## src/rtl/alu.sv

```systemverilog
// Execute-stage ALU: operand-B select (bus_b or imm), 16 integer ops on N-bit
// operands, combinational result/flags plus a registered copy for the MEM stage.
module alu #(
  parameter int N = 32
) (
  input  logic         clk,
  input  logic         rst_n,
  input  logic         en,
  input  logic         alu_src,
  input  logic [N-1:0] bus_a,
  input  logic [N-1:0] bus_b,
  input  logic [N-1:0] imm,
  input  logic [3:0]   alu_ctrl,
  output logic [N-1:0] result,
  output logic         overflow,
  output logic         zero,
  output logic [N-1:0] q_result,
  output logic         q_overflow,
  output logic         q_zero
);

  typedef enum logic [3:0] {
    OP_ADD  = 4'h0,
    OP_ADDU = 4'h1,
    OP_SUB  = 4'h2,
    OP_SUBU = 4'h3,
    OP_AND  = 4'h4,
    OP_OR   = 4'h5,
    OP_XOR  = 4'h6,
    OP_SLL  = 4'h7,
    OP_SRL  = 4'h8,
    OP_SRA  = 4'h9,
    OP_SEQ  = 4'hA,
    OP_SNE  = 4'hB,
    OP_SLT  = 4'hC,
    OP_SGT  = 4'hD,
    OP_SLE  = 4'hE,
    OP_SGE  = 4'hF
  } alu_op_e;

  logic [N-1:0] w_opb;
  logic [N-1:0] w_sum;
  logic [N-1:0] w_diff;
  logic [N-1:0] w_result;
  logic [4:0]   w_shamt;
  logic         w_eq;
  logic         w_lt;
  logic         w_add_ovf;
  logic         w_sub_ovf;
  logic         w_overflow;

  assign w_opb   = alu_src ? imm : bus_b;
  assign w_sum   = bus_a + w_opb;
  assign w_diff  = bus_a - w_opb;
  assign w_shamt = w_opb[4:0];
  assign w_eq    = (bus_a == w_opb);
  assign w_lt    = ($signed(bus_a) < $signed(w_opb));

  // Signed overflow from sign bits only; the result itself is always the wrapped value.
  assign w_add_ovf = (bus_a[N-1] == w_opb[N-1]) && (w_sum[N-1]  != bus_a[N-1]);
  assign w_sub_ovf = (bus_a[N-1] != w_opb[N-1]) && (w_diff[N-1] != bus_a[N-1]);

  always_comb begin
    // NOTE: every output of this block gets a default first, so no path can infer a latch.
    w_result   = '0;
    w_overflow = 1'b0;
    case (alu_op_e'(alu_ctrl))
      OP_ADD:  begin
        w_result   = w_sum;
        w_overflow = w_add_ovf;
      end
      OP_ADDU: w_result = w_sum;
      OP_SUB:  begin
        w_result   = w_diff;
        w_overflow = w_sub_ovf;
      end
      OP_SUBU: w_result = w_diff;
      OP_AND:  w_result = bus_a & w_opb;
      OP_OR:   w_result = bus_a | w_opb;
      OP_XOR:  w_result = bus_a ^ w_opb;
      OP_SLL:  w_result = bus_a << w_shamt;
      OP_SRL:  w_result = bus_a >> w_shamt;
      OP_SRA:  w_result = $unsigned($signed(bus_a) >>> w_shamt);
      OP_SEQ:  w_result = {{(N-1){1'b0}}, w_eq};
      OP_SNE:  w_result = {{(N-1){1'b0}}, ~w_eq};
      OP_SLT:  w_result = {{(N-1){1'b0}}, w_lt};
      OP_SGT:  w_result = {{(N-1){1'b0}}, ~w_lt & ~w_eq};
      OP_SLE:  w_result = {{(N-1){1'b0}}, w_lt | w_eq};
      OP_SGE:  w_result = {{(N-1){1'b0}}, ~w_lt};
      default: ;
    endcase
  end

  assign result   = w_result;
  assign overflow = w_overflow;
  assign zero     = (w_result == '0);

  always_ff @(posedge clk or negedge rst_n) begin
    // NOTE: sequential state uses non-blocking assignments so all flops update together.
    if (!rst_n) begin
      q_result   <= '0;
      q_overflow <= 1'b0;
      q_zero     <= 1'b0;
    end else if (en) begin
      q_result   <= w_result;
      q_overflow <= w_overflow;
      q_zero     <= (w_result == '0);
    end
  end

endmodule

```

## config.mk

```make
export PLATFORM = asap7
export DESIGN_NAME = alu
export DESIGN_NICKNAME = d
export VERILOG_FILES = /design/src/rtl/alu.sv
export SDC_FILE = /design/constraint.sdc
export NUM_CORES = 1
export LEC_CHECK = 0
export BUFFER_PORTS_ARGS = -buffer_cell BUFx2_ASAP7_75t_R
export CAP_MARGIN = 10
export CORE_MARGIN = 2.5
export CORE_UTILIZATION = 24
export CORNER = BC
export DETAILED_ROUTE_END_ITERATION = 8
export GPL_TIMING_DRIVEN = 0
export RECOVER_POWER = 100
export SKIP_LAST_GASP = 1
export SLEW_MARGIN = 20
export SYNTH_ARGS = -nofsm -noshare
export SYNTH_HDL_FRONTEND = slang
export SYNTH_SLANG_ARGS = --single-unit
```

## constraint.sdc

```tcl
# times in ps, capacitances in fF
create_clock -name clk -period 920 [get_ports clk]
set_input_delay 46 -clock clk [delete_from_list [all_inputs] [get_ports clk]]
set_output_delay 46 -clock clk [all_outputs]
set_load 3 [all_outputs]
```

## asap7_excerpts/config.mk

```make
# Excerpt of asap7/config.mk
# A value set with ?= is a default, which the design's own settings replace.
export DONT_USE_CELLS          = *x1p*_ASAP7* *xp*_ASAP7*
export DONT_USE_CELLS          += SDF* ICG*
export IO_PLACER_H             ?= M4
export IO_PLACER_V             ?= M5
export PLACE_DENSITY ?= 0.60
export MIN_ROUTING_LAYER       ?= M2
export MIN_CLK_ROUTING_LAYER   ?= M4
export MAX_ROUTING_LAYER       ?= M7
```

## asap7_excerpts/tech.lef

```lef
# Excerpt of asap7/lef/asap7_tech_1x_201209.lef
LAYER M1
  TYPE ROUTING ;
  DIRECTION VERTICAL ;
  PITCH 0.036 ;
  WIDTH 0.018 ;
END M1
LAYER M2
  TYPE ROUTING ;
  DIRECTION HORIZONTAL ;
  WIDTH 0.018 ;
  PITCH 0.045 0.036 ;
END M2
LAYER M3
  TYPE ROUTING ;
  DIRECTION VERTICAL ;
  PITCH 0.036 ;
  WIDTH 0.018 ;
END M3
LAYER M4
  TYPE ROUTING ;
  DIRECTION HORIZONTAL ;
  PITCH 0.048 ;
  WIDTH 0.024 ;
END M4
LAYER M5
  TYPE ROUTING ;
  DIRECTION VERTICAL ;
  PITCH 0.048 ;
  WIDTH 0.024 ;
END M5
LAYER M6
  TYPE ROUTING ;
  DIRECTION HORIZONTAL ;
  PITCH 0.064 ;
  WIDTH 0.032 ;
END M6
LAYER M7
  TYPE ROUTING ;
  DIRECTION VERTICAL ;
  PITCH 0.064 ;
  WIDTH 0.032 ;
  TYPE ROUTING ;
  DIRECTION VERTICAL ;
END M7
# Excerpt of asap7/lef/asap7sc7p5t_28_R_1x_220121a.lef
SITE asap7sc7p5t
  CLASS CORE ;
  SIZE 0.054 BY 0.270 ;
END asap7sc7p5t
```

## asap7_excerpts/setRC.tcl

```tcl
# Excerpt of asap7/setRC.tcl
# Resistance in kohm and capacitance in fF, per um of wire. Final timing uses extracted values instead.
set_layer_rc -layer M2 -resistance 4.62311E-02 -capacitance 1.84542E-01
set_layer_rc -layer M3 -resistance 3.63251E-02 -capacitance 1.53955E-01
set_layer_rc -layer M4 -resistance 2.03083E-02 -capacitance 1.89434E-01
set_layer_rc -layer M5 -resistance 1.93005E-02 -capacitance 1.71593E-01
set_layer_rc -layer M6 -resistance 1.18619E-02 -capacitance 1.76146E-01
set_layer_rc -layer M7 -resistance 1.25311E-02 -capacitance 1.47030E-01
set_wire_rc -signal -resistance 3.23151E-02 -capacitance 1.73323E-01
set_wire_rc -clock -resistance 5.13971E-02 -capacitance 1.44549E-01
```

## asap7_excerpts/cells.lib

```liberty
/* Excerpt of the cell library that the flow read, with its values unchanged. It holds, for a
   selection of cell families, the type with the most instances after synthesis (run 1). It also
   covers part of the worst setup path after layout (run 1). Some of that path's arcs have their
   delay table, in full. Of an arc's conditions, only those that set its delay on the path are kept.
   Further tables are examples, with their first few index points only. Units and nominal
   conditions, the same in each file, are given once. Everything else is left out. */
/* asap7/lib/NLDM/asap7sc7p5t_AO_RVT_FF_nldm_211120.lib.gz */
library (asap7sc7p5t_AO_RVT_FF_nldm_211120) {
  delay_model : table_lookup;
  capacitive_load_unit (1,ff);
  leakage_power_unit : "1pW";
  time_unit : "1ps";
  voltage_unit : "1V";
  nom_temperature : 0;
  nom_voltage : 0.77;
  operating_conditions (PVT_0P77V_0C) {
    process : 1;
    temperature : 0;
    voltage : 0.77;
  }
  lu_table_template (delay_template_7x7_x1) {
    variable_1 : input_net_transition;
    variable_2 : total_output_net_capacitance;
  }
  power_lut_template (power_template_7x7_x1) {
    variable_1 : input_transition_time;
    variable_2 : total_output_net_capacitance;
  }
  cell (AO21x1_ASAP7_75t_R) {
    area : 0.08748;
    leakage_power () {
      value : 82.0151;
    }
    pin (Y) {
      direction : output;
      function : "(A1 * A2) + (B)";
      internal_power () {
        related_pin : "B";
        when : "(!A1 * !A2)";
        rise_power (power_template_7x7_x1) {
          index_1 ("5, 10");
          index_2 ("0.72, 1.44, 2.88");
          values ( \
            "0.124563, 0.130423, 0.135505", \
            "0.118582, 0.123404, 0.128664" \
          );
        }
      }
    }
    pin (A1) {
      direction : input;
      capacitance : 0.620008;
    }
    pin (A2) {
      direction : input;
      capacitance : 0.634173;
    }
    pin (B) {
      direction : input;
      capacitance : 0.634463;
    }
  }
  cell (AO221x1_ASAP7_75t_R) {
    area : 0.1458;
    pin (Y) {
      direction : output;
      function : "(A1 * A2) + (B1 * B2) + (C)";
      timing () {
        related_pin : "B1";
        timing_sense : positive_unate;
        timing_type : combinational;
        when : "(A1 * !A2 * B2 * !C)";
        cell_fall (delay_template_7x7_x1) {
          index_1 ("5, 10, 20, 40, 80, 160, 320");
          index_2 ("0.72, 1.44, 2.88, 5.76, 11.52, 23.04, 46.08");
          values ( \
            "18.9433, 21.4987, 25.7485, 33.1131, 46.804, 73.5216, 126.769", \
            "20.1739, 22.728, 26.9718, 34.3538, 48.0323, 74.7578, 128.008", \
            "22.983, 25.516, 29.7602, 37.0739, 50.7698, 77.4887, 130.735", \
            "27.4806, 30.0588, 34.447, 41.9066, 55.4943, 82.2339, 135.474", \
            "33.7214, 36.3988, 40.7846, 48.3255, 62.1979, 89.0992, 142.342", \
            "42.3718, 45.2778, 49.8501, 57.498, 71.3499, 98.2934, 151.897", \
            "54.7402, 57.9834, 62.9712, 70.942, 84.9556, 111.766, 165.173" \
          );
        }
      }
    }
    pin (A1) {
      direction : input;
      capacitance : 0.524398;
    }
    pin (A2) {
      direction : input;
      capacitance : 0.490212;
    }
    pin (B1) {
      direction : input;
      capacitance : 0.570435;
    }
    pin (B2) {
      direction : input;
      capacitance : 0.537586;
    }
    pin (C) {
      direction : input;
      capacitance : 0.534412;
    }
  }
}
/* asap7/lib/NLDM/asap7sc7p5t_INVBUF_RVT_FF_nldm_220122.lib.gz */
library (asap7sc7p5t_INVBUF_RVT_FF_nldm_211120) {
  cell (BUFx2_ASAP7_75t_R) {
    area : 0.0729;
    leakage_power () {
      value : 86.9786;
    }
    pin (Y) {
      direction : output;
      function : "A";
    }
    pin (A) {
      direction : input;
      capacitance : 0.577042;
    }
  }
}
/* asap7/lib/NLDM/asap7sc7p5t_SIMPLE_RVT_FF_nldm_211120.lib.gz */
library (asap7sc7p5t_SIMPLE_RVT_FF_nldm_250407) {
  lu_table_template (delay_template_7x7) {
    variable_1 : input_net_transition;
    variable_2 : total_output_net_capacitance;
  }
  cell (AND2x2_ASAP7_75t_R) {
    area : 0.08748;
    cell_leakage_power : 91.3895;
    leakage_power () {
      value : 91.3895;
    }
    pin (Y) {
      direction : output;
      function : "(A * B)";
    }
    pin (A) {
      direction : input;
      capacitance : 0.565527;
    }
    pin (B) {
      direction : input;
      capacitance : 0.577011;
    }
  }
  cell (AND5x1_ASAP7_75t_R) {
    area : 0.11664;
    pin (Y) {
      direction : output;
      function : "(A * B * C * D * E)";
      timing () {
        related_pin : "B";
        timing_sense : positive_unate;
        timing_type : combinational;
        cell_rise (delay_template_7x7) {
          index_1 ("5, 10, 20, 40, 80, 160, 320");
          index_2 ("5.76, 11.52, 23.04, 46.08, 92.16, 184.32, 368.64");
          values ( \
            "40.5019, 56.44, 86.9077, 147.309, 267.989, 509.251, 991.806", \
            "41.4794, 57.4004, 87.861, 148.283, 268.945, 510.219, 992.781", \
            "43.4719, 59.4063, 89.8932, 150.303, 270.982, 512.244, 994.802", \
            "47.1312, 63.1326, 93.6301, 154.062, 274.743, 515.993, 998.563", \
            "52.1567, 68.4345, 99.0986, 159.546, 280.202, 521.492, 1003.89", \
            "59.3337, 75.5118, 106.357, 167.146, 287.807, 529.028, 1011.56", \
            "69.7606, 86.05, 116.787, 177.572, 298.72, 539.976, 1022.47" \
          );
        }
      }
    }
    pin (A) {
      direction : input;
      capacitance : 0.565781;
    }
    pin (B) {
      direction : input;
      capacitance : 0.521039;
    }
    pin (C) {
      direction : input;
      capacitance : 0.519626;
    }
    pin (D) {
      direction : input;
      capacitance : 0.519304;
    }
    pin (E) {
      direction : input;
      capacitance : 0.560405;
    }
  }
}
```

After elaboration in Yosys (flattened, before gate mapping)
Index checks and enable logic that the tools add are counted.
- bits in registers: 34
- input bits: 104
- output and inout port bits: 68
- add/sub/neg operators: 2
- $lt $le $gt $ge: 1
- equal/unequal tests: 20
- shift-type cells: 3
- multiplexer cells: 3
- bitwise operators: 7
- reductions and logical operators: 6
- operators by type and width (cell ; count):
    $pmux 32 s14 ; 1
    $add 32x32->32 ; 1
    $and 32x32->32 ; 1
    $eq 32x32->1 ; 1
    $eq 4x4->1 const B ; 8
    $logic_not 32->1 ; 1
    $lt 32x32->1 ; 1
    $mux 32 ; 1
    $or 32x32->32 ; 1
    $shl 32x5->32 ; 1
    $shr 32x5->32 ; 1
    $sshr 32x5->32 ; 1
    $sub 32x32->32 ; 1
    $xor 32x32->32 ; 1
    $eq 4x3->1 const B ; 4
    $eq 4x2->1 const B ; 2
    $eq 4x1->1 const B ; 1
    $logic_not 4->1 ; 1
    $reduce_or 2->1 ; 2
    $ne 1x1->1 ; 3
    $logic_and 1x1->1 ; 2
    $not 1->1 ; 2
    $pmux 1 s2 ; 1
    $and 1x1->1 ; 1
    2 further kinds ; 2

Longest topological paths before layout
Gate-level depths: netlist (run 1).
- depth in word-level cells: 6
- mapped depth: 21

Worst setup path before layout (run 1)
OpenSTA, ideal clock, no wires.
- path type: in2out
- start point: input alu_src
- end point: output zero
- arrival time: 511.0 ps
- required time: 874.0 ps
- path slack: 363.0 ps
- stages: 21
- buffers on the path: 3
- cells stage by stage: BUFx6f -> BUFx12f -> NAND2x1 -> OA21x2 -> BUFx2 -> XNOR2x2 -> OR4x1 -> OR5x1 -> AND3x1 -> AO211x2 -> AO221x1 -> NAND2x1 -> FAx1 -> AO21x1 -> AO33x2 -> OR3x1 -> AO221x1 -> OAI21x1 -> AND5x1 -> AND5x1 -> AND3x2
- longest elaborated chain between the ends: 6
- RTL lines (element ; line ; source):
    start, declared ; 9 ; input logic alu_src,
    $mux 32 (*) ; 52 ; assign w_opb = alu_src ? imm : bus_b;
    $lt 32x32->1 / $eq 32x32->1 (equally long branches) ; 57, 56 ;
    $not 1->1 (on tied branches) ; 87, 89, 85 ;
    $and 1x1->1 ; 87 ; OP_SGT: w_result = {{(N-1){1'b0}}, ~w_lt & ~w_eq};
    $pmux 32 s14 (*) ; 67 ; case (alu_op_e'(alu_ctrl))
    $logic_not 32->1 (*) ; 96 ; assign zero = (w_result == '0);
    end, declared ; 16 ; output logic zero,
Every way passes the cells marked *; elsewhere a longest branch is shown, timed or not.

Worst setup path after layout (run 1)
Same ends and word-level chain as after synthesis.

The excerpt's cells in the synthesized netlist (run 1)
- cells by type (library cell ; count ; total area (um^2)):
    AO21x1 ; 217 ; 18.983
    AND2x2 ; 145 ; 12.685
    BUFx2 ; 143 ; 10.425
    AO221x1 ; 46 ; 6.707
    AND5x1 ; 7 ; 0.816
    other types (49) ; 1200 ; 147.783
    all cells ; 1758 ; 197.399

Worst setup path after layout (run 1), arc by arc
Loads are pin plus wire capacitance. Wire resistance can move a delay away from a plain table lookup.
- path type: in2out
- input arrival: 46.0 ps
- arc by arc (library cell ; pins ; edges ; wire delay to the input (ps) ; input transition (ps) ; load capacitance (fF) ; arc delay (ps)):
    BUFx2 ; A to Y ; fall to fall ; 0.1 ; 0.3 ; 9.81 ; 21.8
    BUFx2 ; A to Y ; fall to fall ; 1.8 ; 30.0 ; 15.37 ; 36.5
    BUFx2 ; A to Y ; fall to fall ; 4.4 ; 46.3 ; 14.99 ; 37.4
    NAND2x1 ; A to Y ; fall to rise ; 9.0 ; 52.3 ; 2.77 ; 27.0
    OA21x2 ; B to Y ; rise to rise ; 0.3 ; 30.9 ; 3.50 ; 23.9
    XNOR2x2 ; B to Y ; rise to fall ; 0.2 ; 15.4 ; 9.97 ; 38.6
    OR4x1 ; C to Y ; fall to fall ; 0.5 ; 31.5 ; 1.30 ; 31.7
    OR5x1 ; B to Y ; fall to fall ; 0.1 ; 13.4 ; 1.10 ; 30.9
    AND3x1 ; C to Y ; fall to fall ; 0.2 ; 13.5 ; 6.32 ; 26.4
    AO211x2 ; A1 to Y ; fall to fall ; 2.5 ; 36.7 ; 2.75 ; 23.6
    AO221x1 ; B1 to Y ; fall to fall ; 0.3 ; 11.7 ; 1.27 ; 22.5
    NAND2x1 ; B to Y ; fall to rise ; 0.1 ; 11.7 ; 4.02 ; 17.2
    FAx1 ; CI to CON ; rise to fall ; 0.6 ; 29.7 ; 3.92 ; 31.4
    AO21x1 ; A1 to Y ; fall to fall ; 0.7 ; 48.1 ; 0.86 ; 24.5
    AO33x2 ; B1 to Y ; fall to fall ; 0.1 ; 8.8 ; 0.68 ; 26.6
    OR3x1 ; B to Y ; fall to fall ; 0.1 ; 9.3 ; 0.65 ; 19.8
    AO221x1 ; C to Y ; fall to fall ; 0.0 ; 8.0 ; 1.31 ; 23.7
    OAI21x1 ; A2 to Y ; fall to rise ; 0.2 ; 12.1 ; 2.87 ; 14.7
    AND5x1 ; C to Y ; rise to rise ; 0.5 ; 22.8 ; 1.65 ; 33.4
    AND5x1 ; B to Y ; rise to rise ; 0.3 ; 18.0 ; 2.51 ; 33.9
    AND3x2 ; A to Y ; rise to rise ; 0.7 ; 22.7 ; 0.59 ; 22.7
    BUFx2 ; A to Y ; rise to rise ; 0.0 ; 7.7 ; 3.75 ; 16.8
- arrival time: 654.7 ps
- required time: 874.0 ps
- path slack: 219.3 ps

==> results of run 1 <==
-- path summary, 6_finish.rpt --
path	startpoint	endpoint	slack, ps	depth (start not counted)
worst max-delay path	alu_src	zero	219	22
worst min-delay path	rst_n	q_result[17]$_DFFE_PN0P_	21	1
worst max register to register	q_result[31]$_DFFE_PN0P_	q_result[31]$_DFFE_PN0P_	832	2
worst min register to register	q_result[9]$_DFFE_PN0P_	q_result[9]$_DFFE_PN0P_	49	2
max in group asynchronous	rst_n	q_result[29]$_DFFE_PN0P_	862	1
min in group clk	en	q_result[15]$_DFFE_PN0P_	39	3
-- placed cells by master (no fill, tap or decap), types with 7 or more instances in the layout --
| cell type | instances |
|---|---|
| AO211x2 | 37 |
| AOI211x1 | 27 |
| OAI22x1 | 10 |
| BUFx2 | 307 |
| OA31x2 | 7 |
| MAJx2 | 56 |
| DFFASRHQNx1 | 34 |
| OR3x1 | 46 |
| AND4x1 | 40 |
| AO31x2 | 15 |
| AND5x1 | 7 |
| OA22x2 | 23 |
| OA211x2 | 111 |
| INVx1 | 121 |
| OR4x1 | 30 |
| AO21x1 | 217 |
| TIEHIx1 | 34 |
| AO22x1 | 16 |
| NAND2x1 | 95 |
| XNOR2x2 | 68 |
| OR2x2 | 37 |
| NAND3x1 | 7 |
| AOI21x1 | 40 |
| AOI221x1 | 25 |
| AND3x1 | 71 |
| AND2x2 | 145 |
| AOI22x1 | 21 |
| AO32x1 | 17 |
| AO221x1 | 46 |
| NOR2x1 | 31 |
| OA21x2 | 106 |
| OAI21x1 | 44 |
-- through the flow --
step	area [um2]	worst slack, ps	hold WS (ps)	power [W]
3_5_place_dp	218	281	48.4	0.000576
2_1_floorplan	199	363	29.1	0.000469
3_3_place_gp	218	282	48.1	0.000575
4_1_cts	219	281	25.5	0.000636
5_1_grt	219	199	25.1	0.000657
6_report	219	219	21.0	0.000643
-- flip-flops by register name (all words and copies together), names as in the netlist --
signal      cells
q_result       32
q_overflow      1
q_zero          1
-- where the power goes --
group          leakage (nW)  internal, W  switching, W  total [W]
clock network          1.19    0.0000381     0.0000217  0.0000597
registers              4.05    0.0000604    0.00000460  0.0000650
logic                   126     0.000224      0.000294   0.000518
-- kinds of logic after synthesis --
| logic type | count (synthesis) | share of synthesized area |
|---|---|---|
| AO/OA/AOI/OAI | 776 | 0.491 |
| XOR/XNOR | 72 | 0.0586 |
| adder cells (fa/ha/maj) | 59 | 0.0403 |
| buffers and inverters | 287 | 0.0956 |
| flip-flops | 34 | 0.0653 |
| other | 1 | 0.000222 |
| AND/OR/NAND/NOR | 529 | 0.249 |
-- layout make-up --
type                            instances  area (um2)
Buffer                                164        12.7
Clock buffer                            8        1.36
Fill cell                            3992         593
Inverter                              123        5.45
Multi-Input combinational cell       1436         166
Sequential cell                        34        12.9
Tap cell                              263        7.67
Tie cell                               34        1.49
Timing Repair Buffer                  157        11.4
-- routing by layer --
metal  global-route usage  vias up  part of all wire
M7                      0        -                 0
M6               0.000375        0            0.0019
M5                 0.0250       22             0.046
M4                 0.0442      292              0.18
M3                  0.167     2264              0.43
M2                  0.202    11300              0.34
M1                      -     6949                 -
==> impl_metrics.json, run 1 <==
{
  "drive_above_1_share": 0.491,
  "crit_path_frequent_cell": "BUFx2",
  "cts_setup_buffers": 0,
  "place_congestion": 0.693,
  "htreeDepth": 2,
  "drv_cap": 0,
  "ys_warn_count": 1,
  "post_drt_wl_per_cell_um": 4.10,
  "worst-endpoint-required_ps": 874,
  "drt_first_pass_iters": 4,
  "syn_area_um2": 197,
  "synth_flop_cell": "DFFASRHQNx1",
  "cts_resized": 0,
  "critPathMaxFanout": 10,
  "place_hpwl_mm": 7.61,
  "worst_pin_slew_ps": 134,
  "port_buffers": 157,
  "peakVddDrop_mv": 0.968,
  "slowest_delay_ps": 39,
  "critical_path.startpoint_type": "input pin",
  "dr_wl_m4_mm": 1.61,
  "grt_pass1_wl_mm": 12.2,
  "grt_pass1_vias": 16900,
  "netlist_instances": 1758,
  "yosys-top-cells-area": "AO21x1 9.6%, OA211x2 6.6%, DFFASRHQNx1 6.5%",
  "final-hold-violation-count": 0,
  "max_freq_mhz": 1430,
  "clk_pin_slew_worst_paths_ps": 13,
  "yosysUniqueCellTypes": 54,
  "slew_headroom": 0.582,
  "coreArea_um2": 811,
  "ant_nets": 0,
  "synth_most_common_cell": "AO21x1",
  "synth-async-reset-ratio": 1.00,
  "viasPerCell": 9.39,
  "die_h_um": 33.7,
  "start_util": 0.243,
  "slew_viol_final": 0,
  "critPathCaptureType": "output pin",
  "rsz0062_at_grt": "false",
  "worst_path_dominant_cell_family": "simple AND/OR/NAND/NOR gates",
  "vias": 20800,
  "ys_ff_latch": 34,
  "crit_buf_inv": 4,
  "drt_iter0_drc": 777,
  "cts_buffer_depth": 2,
  "io-pin-count": 172,
  "grt_usage": 0.0899,
  "cp_slowest_cell": "XNOR2x2",
  "area_growth_pct": 10.7,
  "synth-seq-area-share": 0.0653,
  "clock_sinks": 34,
  "period_needed_ps": 701,
  "fin_crit_sh": 0.762,
  "m3_wirelength_mm": 3.95,
  "p_leak_nw": 132,
  "row_count": 105,
  "die_x_um": 33.7,
  "setup_viol": 0,
  "dp_cells": 2211,
  "cts_inserted_buffers": 5,
  "fin_skew_ps": 0,
  "grt_start_max_net_pins": 35,
  "cts_tree": "done",
  "avgSynthCellArea_um2": 0.112,
  "synthTopCellsByCount": "217 x AO21x1, 145 x AND2x2, 143 x BUFx2, 121 x INVx1, 111 x OA211x2",
  "crit_arrival_ps": 655,
  "drc": 0,
  "cts_root_buf": "BUFx8",
  "fin_tns_setup_ps": 0,
  "synth_top_area_frac": 0.0962,
  "hold_buffers": 0,
  "synth_top_cell_by_area": "AO21x1",
  "clk_latency_ps": 37,
  "crit_chain": "BUFx2, BUFx2, BUFx2, NAND2x1, OA21x2, XNOR2x2, OR4x1, OR5x1, AND3x1, AO211x2, AO221x1, NAND2x1, FAx1, AO21x1, AO33x2, OR3x1, AO221x1, OAI21x1, AND5x1, AND5x1, AND3x2, BUFx2",
  "routed_wl_mm": 9.09,
  "die_area_um2": 1130,
  "power_density_nw_per_um2": 2940,
  "wl_m2_mm": 3.09,
  "fin_cells": 2219,
  "final_core_util": 0.269,
  "grt-ovfl-total": 0,
  "fin_nets": 2062,
  "antennaDiodeCount": 0,
  "hold_path.class": "input pin to async pin",
  "crit_type": "input pin to output pin",
  "status": "completed"
}
No activity file was read; power rests on OpenSTA's default activity.
==> run 2, diff against run 1 <==
--- a/config.mk
+++ b/config.mk
@@ -5,6 +5,7 @@
 export SDC_FILE = /design/constraint.sdc
 export NUM_CORES = 1
 export LEC_CHECK = 0
+export ABC_AREA = 1
 export BUFFER_PORTS_ARGS = -buffer_cell BUFx2_ASAP7_75t_R
 export CAP_MARGIN = 10
 export CORE_MARGIN = 2.5
==> constraint.sdc (replaced) <==
# times in ps, capacitances in fF
create_clock -name clk -period 660 [get_ports clk]
set_input_delay 33 -clock clk [delete_from_list [all_inputs] [get_ports clk]]
set_output_delay 33 -clock clk [all_outputs]
set_load 3 [all_outputs]
==> run 2 against run 1 <==
Against the previous run: largest cell class unchanged; first-iteration DRC count fell by 58%; clock-buffer cell count is 1 lower; via count down 0.94%; sequential power increased by 28%; cell area increased by 10%; non-clock buffer count shrank 67; wire length shrank 3.5%.
==> impl_metrics.json, run 2 <==
{
  "drv_cap": 0,
  "fin_cells": 2647,
  "hold_path.class": "input pin to async pin",
  "rsz0062_at_grt": "false",
  "ant_nets": 0,
  "clk_pin_slew_worst_paths_ps": 12,
  "drt_iter0_drc": 330,
  "final-hold-violation-count": 0,
  "yosys.area_share.xor_xnor": 0.0191,
  "fin_tns_setup_ps": 0,
  "grt_usage": 0.0821,
  "fin_skew_ps": 0,
  "worst_path_dominant_cell_family": "compound AO/OA/AOI/OAI gates",
  "cts_resized": 0,
  "grt_pass1_vias": 17200,
  "setup_viol": 0,
  "io-pin-count": 172,
  "drive_above_1_share": 0.216,
  "synth_top_cell_by_area": "OAI21x1",
  "largest-register": "q_result",
  "timing.rr.end": "q_zero$_DFFE_PN0P_",
  "final_core_util": 0.269,
  "synth_most_common_cell": "INVx1",
  "critPathMaxFanout": 10,
  "clk_latency_ps": 37,
  "place_hpwl_mm": 7.76,
  "switching_share": 0.582,
  "r2r_slack_ps": 577,
  "status": "completed",
  "cts_buffer_depth": 2,
  "drc": 0,
  "max_freq_mhz": 1690,
  "viasPerCell": 7.80,
  "r2r-start": "q_zero$_DFFE_PN0P_",
  "slowest_delay_ps": 43,
  "mostFrequentLayoutCells": "324 x INVx1, 308 x OAI21x1, 305 x AOI21x1",
  "placed_area_um2": 240,
  "syn_area_um2": 218,
  "avgSynthCellArea_um2": 0.101,
  "synth_top_area_frac": 0.165,
  "cts_tree": "done",
  "slew_headroom": 0.588,
  "fin_crit_sh": 0.898,
  "synth_flop_cell": "DFFASRHQNx1",
  "start_util": 0.244,
  "synth_fa_ha_area_frac": 0.00762,
  "critPathCaptureType": "output pin",
  "cts_setup_buffers": 0,
  "hold_buffers": 0,
  "yosys-top-cells-area": "OAI21x1 16%, AOI21x1 16%, NOR2x1 11%",
  "synth_simple_gate_area_share": 0.356,
  "largest_reg_flops": 32,
  "cts_inserted_buffers": 5,
  "grt_pass1_wl_mm": 12.0,
  "p_leak_nw": 141,
  "crit_path_frequent_cell": "OAI21x1",
  "netlist_instances": 2166,
  "seqPwrFrac": 0.099,
  "drt_first_pass_iters": 5,
  "cts_root_buf": "BUFx8",
  "synth-seq-area-share": 0.0591,
  "crit_buf_inv": 7,
  "power_switching_w": 0.000491,
  "ys_ff_latch": 34,
  "grt_start_max_net_pins": 35,
  "mostFrequentLayoutCell": "INVx1",
  "dp_cells": 2639,
  "crit_arrival_ps": 560,
  "synth-async-reset-ratio": 1.00,
  "yosysUniqueCellTypes": 46,
  "area_growth_pct": 10.1,
  "synthTopCellsByCount": "324 x INVx1, 308 x OAI21x1, 305 x AOI21x1, 286 x NOR2x1, 280 x NAND2x1",
  "final_area_um2": 240,
  "synth_comb_area_leader": "compound AO/OA/AOI/OAI gates",
  "row_count": 110,
  "crit_type": "input pin to output pin",
  "power_density_nw_per_um2": 3510,
  "worst-r2r-cell-count": 3,
  "place_congestion": 0.661,
  "ys_warn_count": 1,
  "fin_nets": 2477,
  "worst_pin_slew_ps": 132,
  "regArea_um2": 12.9,
  "antennaDiodeCount": 0,
  "post_drt_wl_per_cell_um": 3.31,
  "clock_sinks": 34,
  "period_needed_ps": 593,
  "coreArea_um2": 893,
  "slew_viol_final": 0,
  "critical_path.startpoint_type": "input pin",
  "fill_cells": 4453,
  "p_int_w": 0.000353,
  "peakVddDrop_mv": 1.11,
  "grt-ovfl-total": 0,
  "die_area_um2": 1240,
  "vias": 20600,
  "pwr-share-comb": 0.808,
  "routed_wl_mm": 8.77,
  "top_regs": "q_result: 32 flops, q_overflow: 1 flops, q_zero: 1 flops",
  "worst-endpoint-required_ps": 627,
  "die_h_um": 35.2,
  "synth_compound_gate_area_share": 0.447,
  "die_x_um": 35.2,
  "cp_slowest_cell": "FAx1",
  "multi_input_area_um2": 181,
  "port_buffers": 164,
  "p_clk_frac": 0.093,
  "htreeDepth": 2
}
-- run 2: changes by cell type in the layout (fill, tap and decap cells not counted), sizes merged, moves of 104 or more --
cell,delta
NOR2,+272
AOI21,+265
OAI21,+264
NAND2,+216
INV,+214
OA211,-104
-- run 2: through the flow --
step | total power [W] | hold slack (ps) | worst slack [ps]
floorplan | 0.000627 | 16.1 | 198
global placement | 0.000762 | 46.2 | 109
detailed placement | 0.000764 | 47.0 | 110
CTS | 0.000844 | 14.8 | 109
global route | 0.000873 | 14.0 | 41.7
finish | 0.000844 | 11.5 | 67.1
-- run 2: worst max-delay path by stage --
stage,startpoint,endpoint,cells after the start
after floorplan,alu_src,zero,24
after global placement,alu_src,zero,28
after detailed placement,alu_src,zero,28
after CTS,alu_src,zero,28
after global routing,alu_src,zero,28
final,alu_src,zero,28
-- run 2: cell type report --
type / instances / area share
Buffer: 90 / 0.0376
Clock buffer: 7 / 0.00491
Clock inverter: 1 / 0.000425
Inverter: 336 / 0.0621
Multi-Input combinational cell: 1705 / 0.752
Sequential cell: 34 / 0.0536
Tap cell: 276 / 0.0335
Tie cell: 34 / 0.00619
Timing Repair Buffer: 164 / 0.0497
-- run 2: cell families after synthesis --
kind of cell | count (synthesis)
AOI/OAI and AO/OA | 867
xor gates and xnor gates | 26
adders and majority gates | 11
buffers and inverters | 426
DFF | 34
other | 1
and+or+nand+nor | 801
-- run 2: power groups by stage --
| stage | registers, W | clock network, W | logic [W] |
|---|---|---|---|
| global placement | 0.0000847 | 0 | 0.000678 |
| CTS | 0.0000835 | 0.0000803 | 0.000680 |
| global route | 0.0000843 | 0.0000824 | 0.000706 |
| floorplan | 0.0000838 | 0 | 0.000543 |
| detailed placement | 0.0000847 | 0 | 0.000679 |
| finish | 0.0000834 | 0.0000786 | 0.000682 |
-- run 2: metal layers --
metal	GRT usage	up-vias	routed length, um
M1	-	7486	-
M2	0.185	11400	3140
M3	0.159	1596	3990
M4	0.0330	181	1250
M5	0.0215	4	376
M6	0	0	7
M7	0	-	0
==> run 3, diff against run 2 <==
--- a/config.mk
+++ b/config.mk
@@ -13,6 +13,7 @@
 export CORNER = BC
 export DETAILED_ROUTE_END_ITERATION = 8
 export GPL_TIMING_DRIVEN = 0
+export PLACE_DENSITY = 0.45
 export RECOVER_POWER = 100
 export SKIP_LAST_GASP = 1
 export SLEW_MARGIN = 20
==> run 3 against run 2 <==
Against the previous run: combinational power rose by 0.9%; total power fell by 0.72%; non-clock buffer count did not move; register-to-register slack barely moved; global-route usage rose by 0.59 points; setup slack got worse by 0.58 ps; critical endpoint unchanged; largest power group unchanged.
==> impl_metrics.json, run 3 (synthesis results as in run 2) <==
{
  "fin_crit_sh": 0.899,
  "crit_type": "input pin to output pin",
  "routed.top_layer": "M5",
  "htreeDepth": 2,
  "rsz0062_at_grt": "false",
  "port_buffers": 164,
  "clock_sinks": 34,
  "cts_root_buf": "BUFx8",
  "die_h_um": 35.2,
  "fin_tns_setup_ps": 0,
  "timing.rr.end": "q_zero$_DFFE_PN0P_",
  "cts_resized": 0,
  "drv_cap": 0,
  "drive_above_1_share": 0.216,
  "largest-register": "q_result",
  "dp_cells": 2639,
  "grt_pass1_wl_mm": 12.7,
  "drc": 0,
  "antennaDiodeCount": 0,
  "largest_reg_flops": 32,
  "worst-endpoint-required_ps": 627,
  "critPathCaptureType": "output pin",
  "placed_area_um2": 240,
  "r2r_slack_ps": 577,
  "area_growth_pct": 10.1,
  "max_freq_mhz": 1680,
  "place_congestion": 0.631,
  "worst_path_dominant_cell_family": "simple AND/OR/NAND/NOR gates",
  "worst-r2r-cell-count": 3,
  "die_area_um2": 1240,
  "cts_buffer_depth": 2,
  "grt_pass1_vias": 17900,
  "drt_iter0_drc": 304,
  "setup_viol": 0,
  "fin_nets": 2477,
  "coreArea_um2": 893,
  "period_needed_ps": 594,
  "regArea_um2": 12.9,
  "power_density_nw_per_um2": 3490,
  "drt_first_pass_iters": 5,
  "clk_latency_ps": 36,
  "status": "completed",
  "critPathMaxFanout": 10,
  "cp_slowest_cell": "FAx1",
  "dr_wl_m4_mm": 1.09,
  "crit_buf_inv": 7,
  "critical_path.startpoint_type": "input pin",
  "multi_input_area_um2": 181,
  "slowest_delay_ps": 46,
  "grt-ovfl-total": 0,
  "cts_tree": "done",
  "grt_start_max_net_pins": 35,
  "slew_viol_final": 0,
  "mostFrequentLayoutCell": "INVx1",
  "crit_arrival_ps": 561,
  "wl_m2_mm": 3.63,
  "final-hold-violation-count": 0,
  "viasPerCell": 7.84,
  "cts_setup_buffers": 0,
  "place_hpwl_mm": 8.30,
  "m3_wirelength_mm": 4.25,
  "peakVddDrop_mv": 0.920,
  "top_regs": "q_result: 32 flops, q_overflow: 1 flops, q_zero: 1 flops",
  "p_leak_nw": 141,
  "hold_path.class": "input pin to async pin",
  "fill_cells": 4431,
  "ant_nets": 0,
  "routed_wl_mm": 9.41,
  "die_x_um": 35.2,
  "final_area_um2": 240,
  "cts_inserted_buffers": 5,
  "r2r-start": "q_zero$_DFFE_PN0P_",
  "fin_skew_ps": 0,
  "io-pin-count": 172,
  "post_drt_wl_per_cell_um": 3.55,
  "fin_cells": 2646,
  "row_count": 110,
  "hold_buffers": 0,
  "slew_headroom": 0.588,
  "clk_pin_slew_worst_paths_ps": 12,
  "grt_usage": 0.0880,
  "mostFrequentLayoutCells": "325 x INVx1, 308 x OAI21x1, 305 x AOI21x1",
  "start_util": 0.244,
  "vias": 20700,
  "worst_pin_slew_ps": 132
}
[run 3: cell count changes in the layout (fill, tap and decap cells not counted), sizes merged]
cell	change
BUF	-1
[run 3: layout make-up]
type                            instances  area share
Timing Repair Buffer                  164      0.0498
Tap cell                              276      0.0335
Tie cell                               34     0.00619
Sequential cell                        34      0.0537
Multi-Input combinational cell       1705       0.753
Clock buffer                            6     0.00395
Clock inverter                          1    0.000364
Inverter                              336      0.0621
Buffer                                 90      0.0378
[run 3: worst max path at each step]
stage             from   end  cells past startpoint
4_1_cts        alu_src  zero                     28
3_3_place_gp   alu_src  zero                     28
5_1_grt        alu_src  zero                     28
3_5_place_dp   alu_src  zero                     28
6_report       alu_src  zero                     28
2_1_floorplan  alu_src  zero                     24
[run 3: power by group]
group	internal, W	switching (W)	total (W)	leakage [nW]
clock	0.0000371	0.0000294	0.0000665	0.870
combinational	0.000231	0.000457	0.000688	137
sequential	0.0000746	0.00000896	0.0000836	3.75
total	0.000343	0.000495	0.000838	141
[run 3: metrics by stage]
| stage | hold WS [ps] | setup slack [ps] | total power (W) | utilization |
|---|---|---|---|---|
| final | 12.7 | 66.5 | 0.000838 | 0.269 |
| after global placement | 46.1 | 97.0 | 0.000770 | 0.268 |
| after floorplan | 16.1 | 198 | 0.000627 | - |
| after CTS | 16.5 | 96.6 | 0.000839 | 0.269 |
| after global routing | 14.8 | 42.3 | 0.000870 | 0.269 |
| after detailed placement | 46.2 | 97.4 | 0.000771 | 0.268 |
[run 3: per-layer routing]
metal	up-vias	GRT usage
M7	-	0
M6	0	0
M5	0	0.0250
M4	167	0.0288
M3	1457	0.170
M2	11600	0.204
M1	7485	-
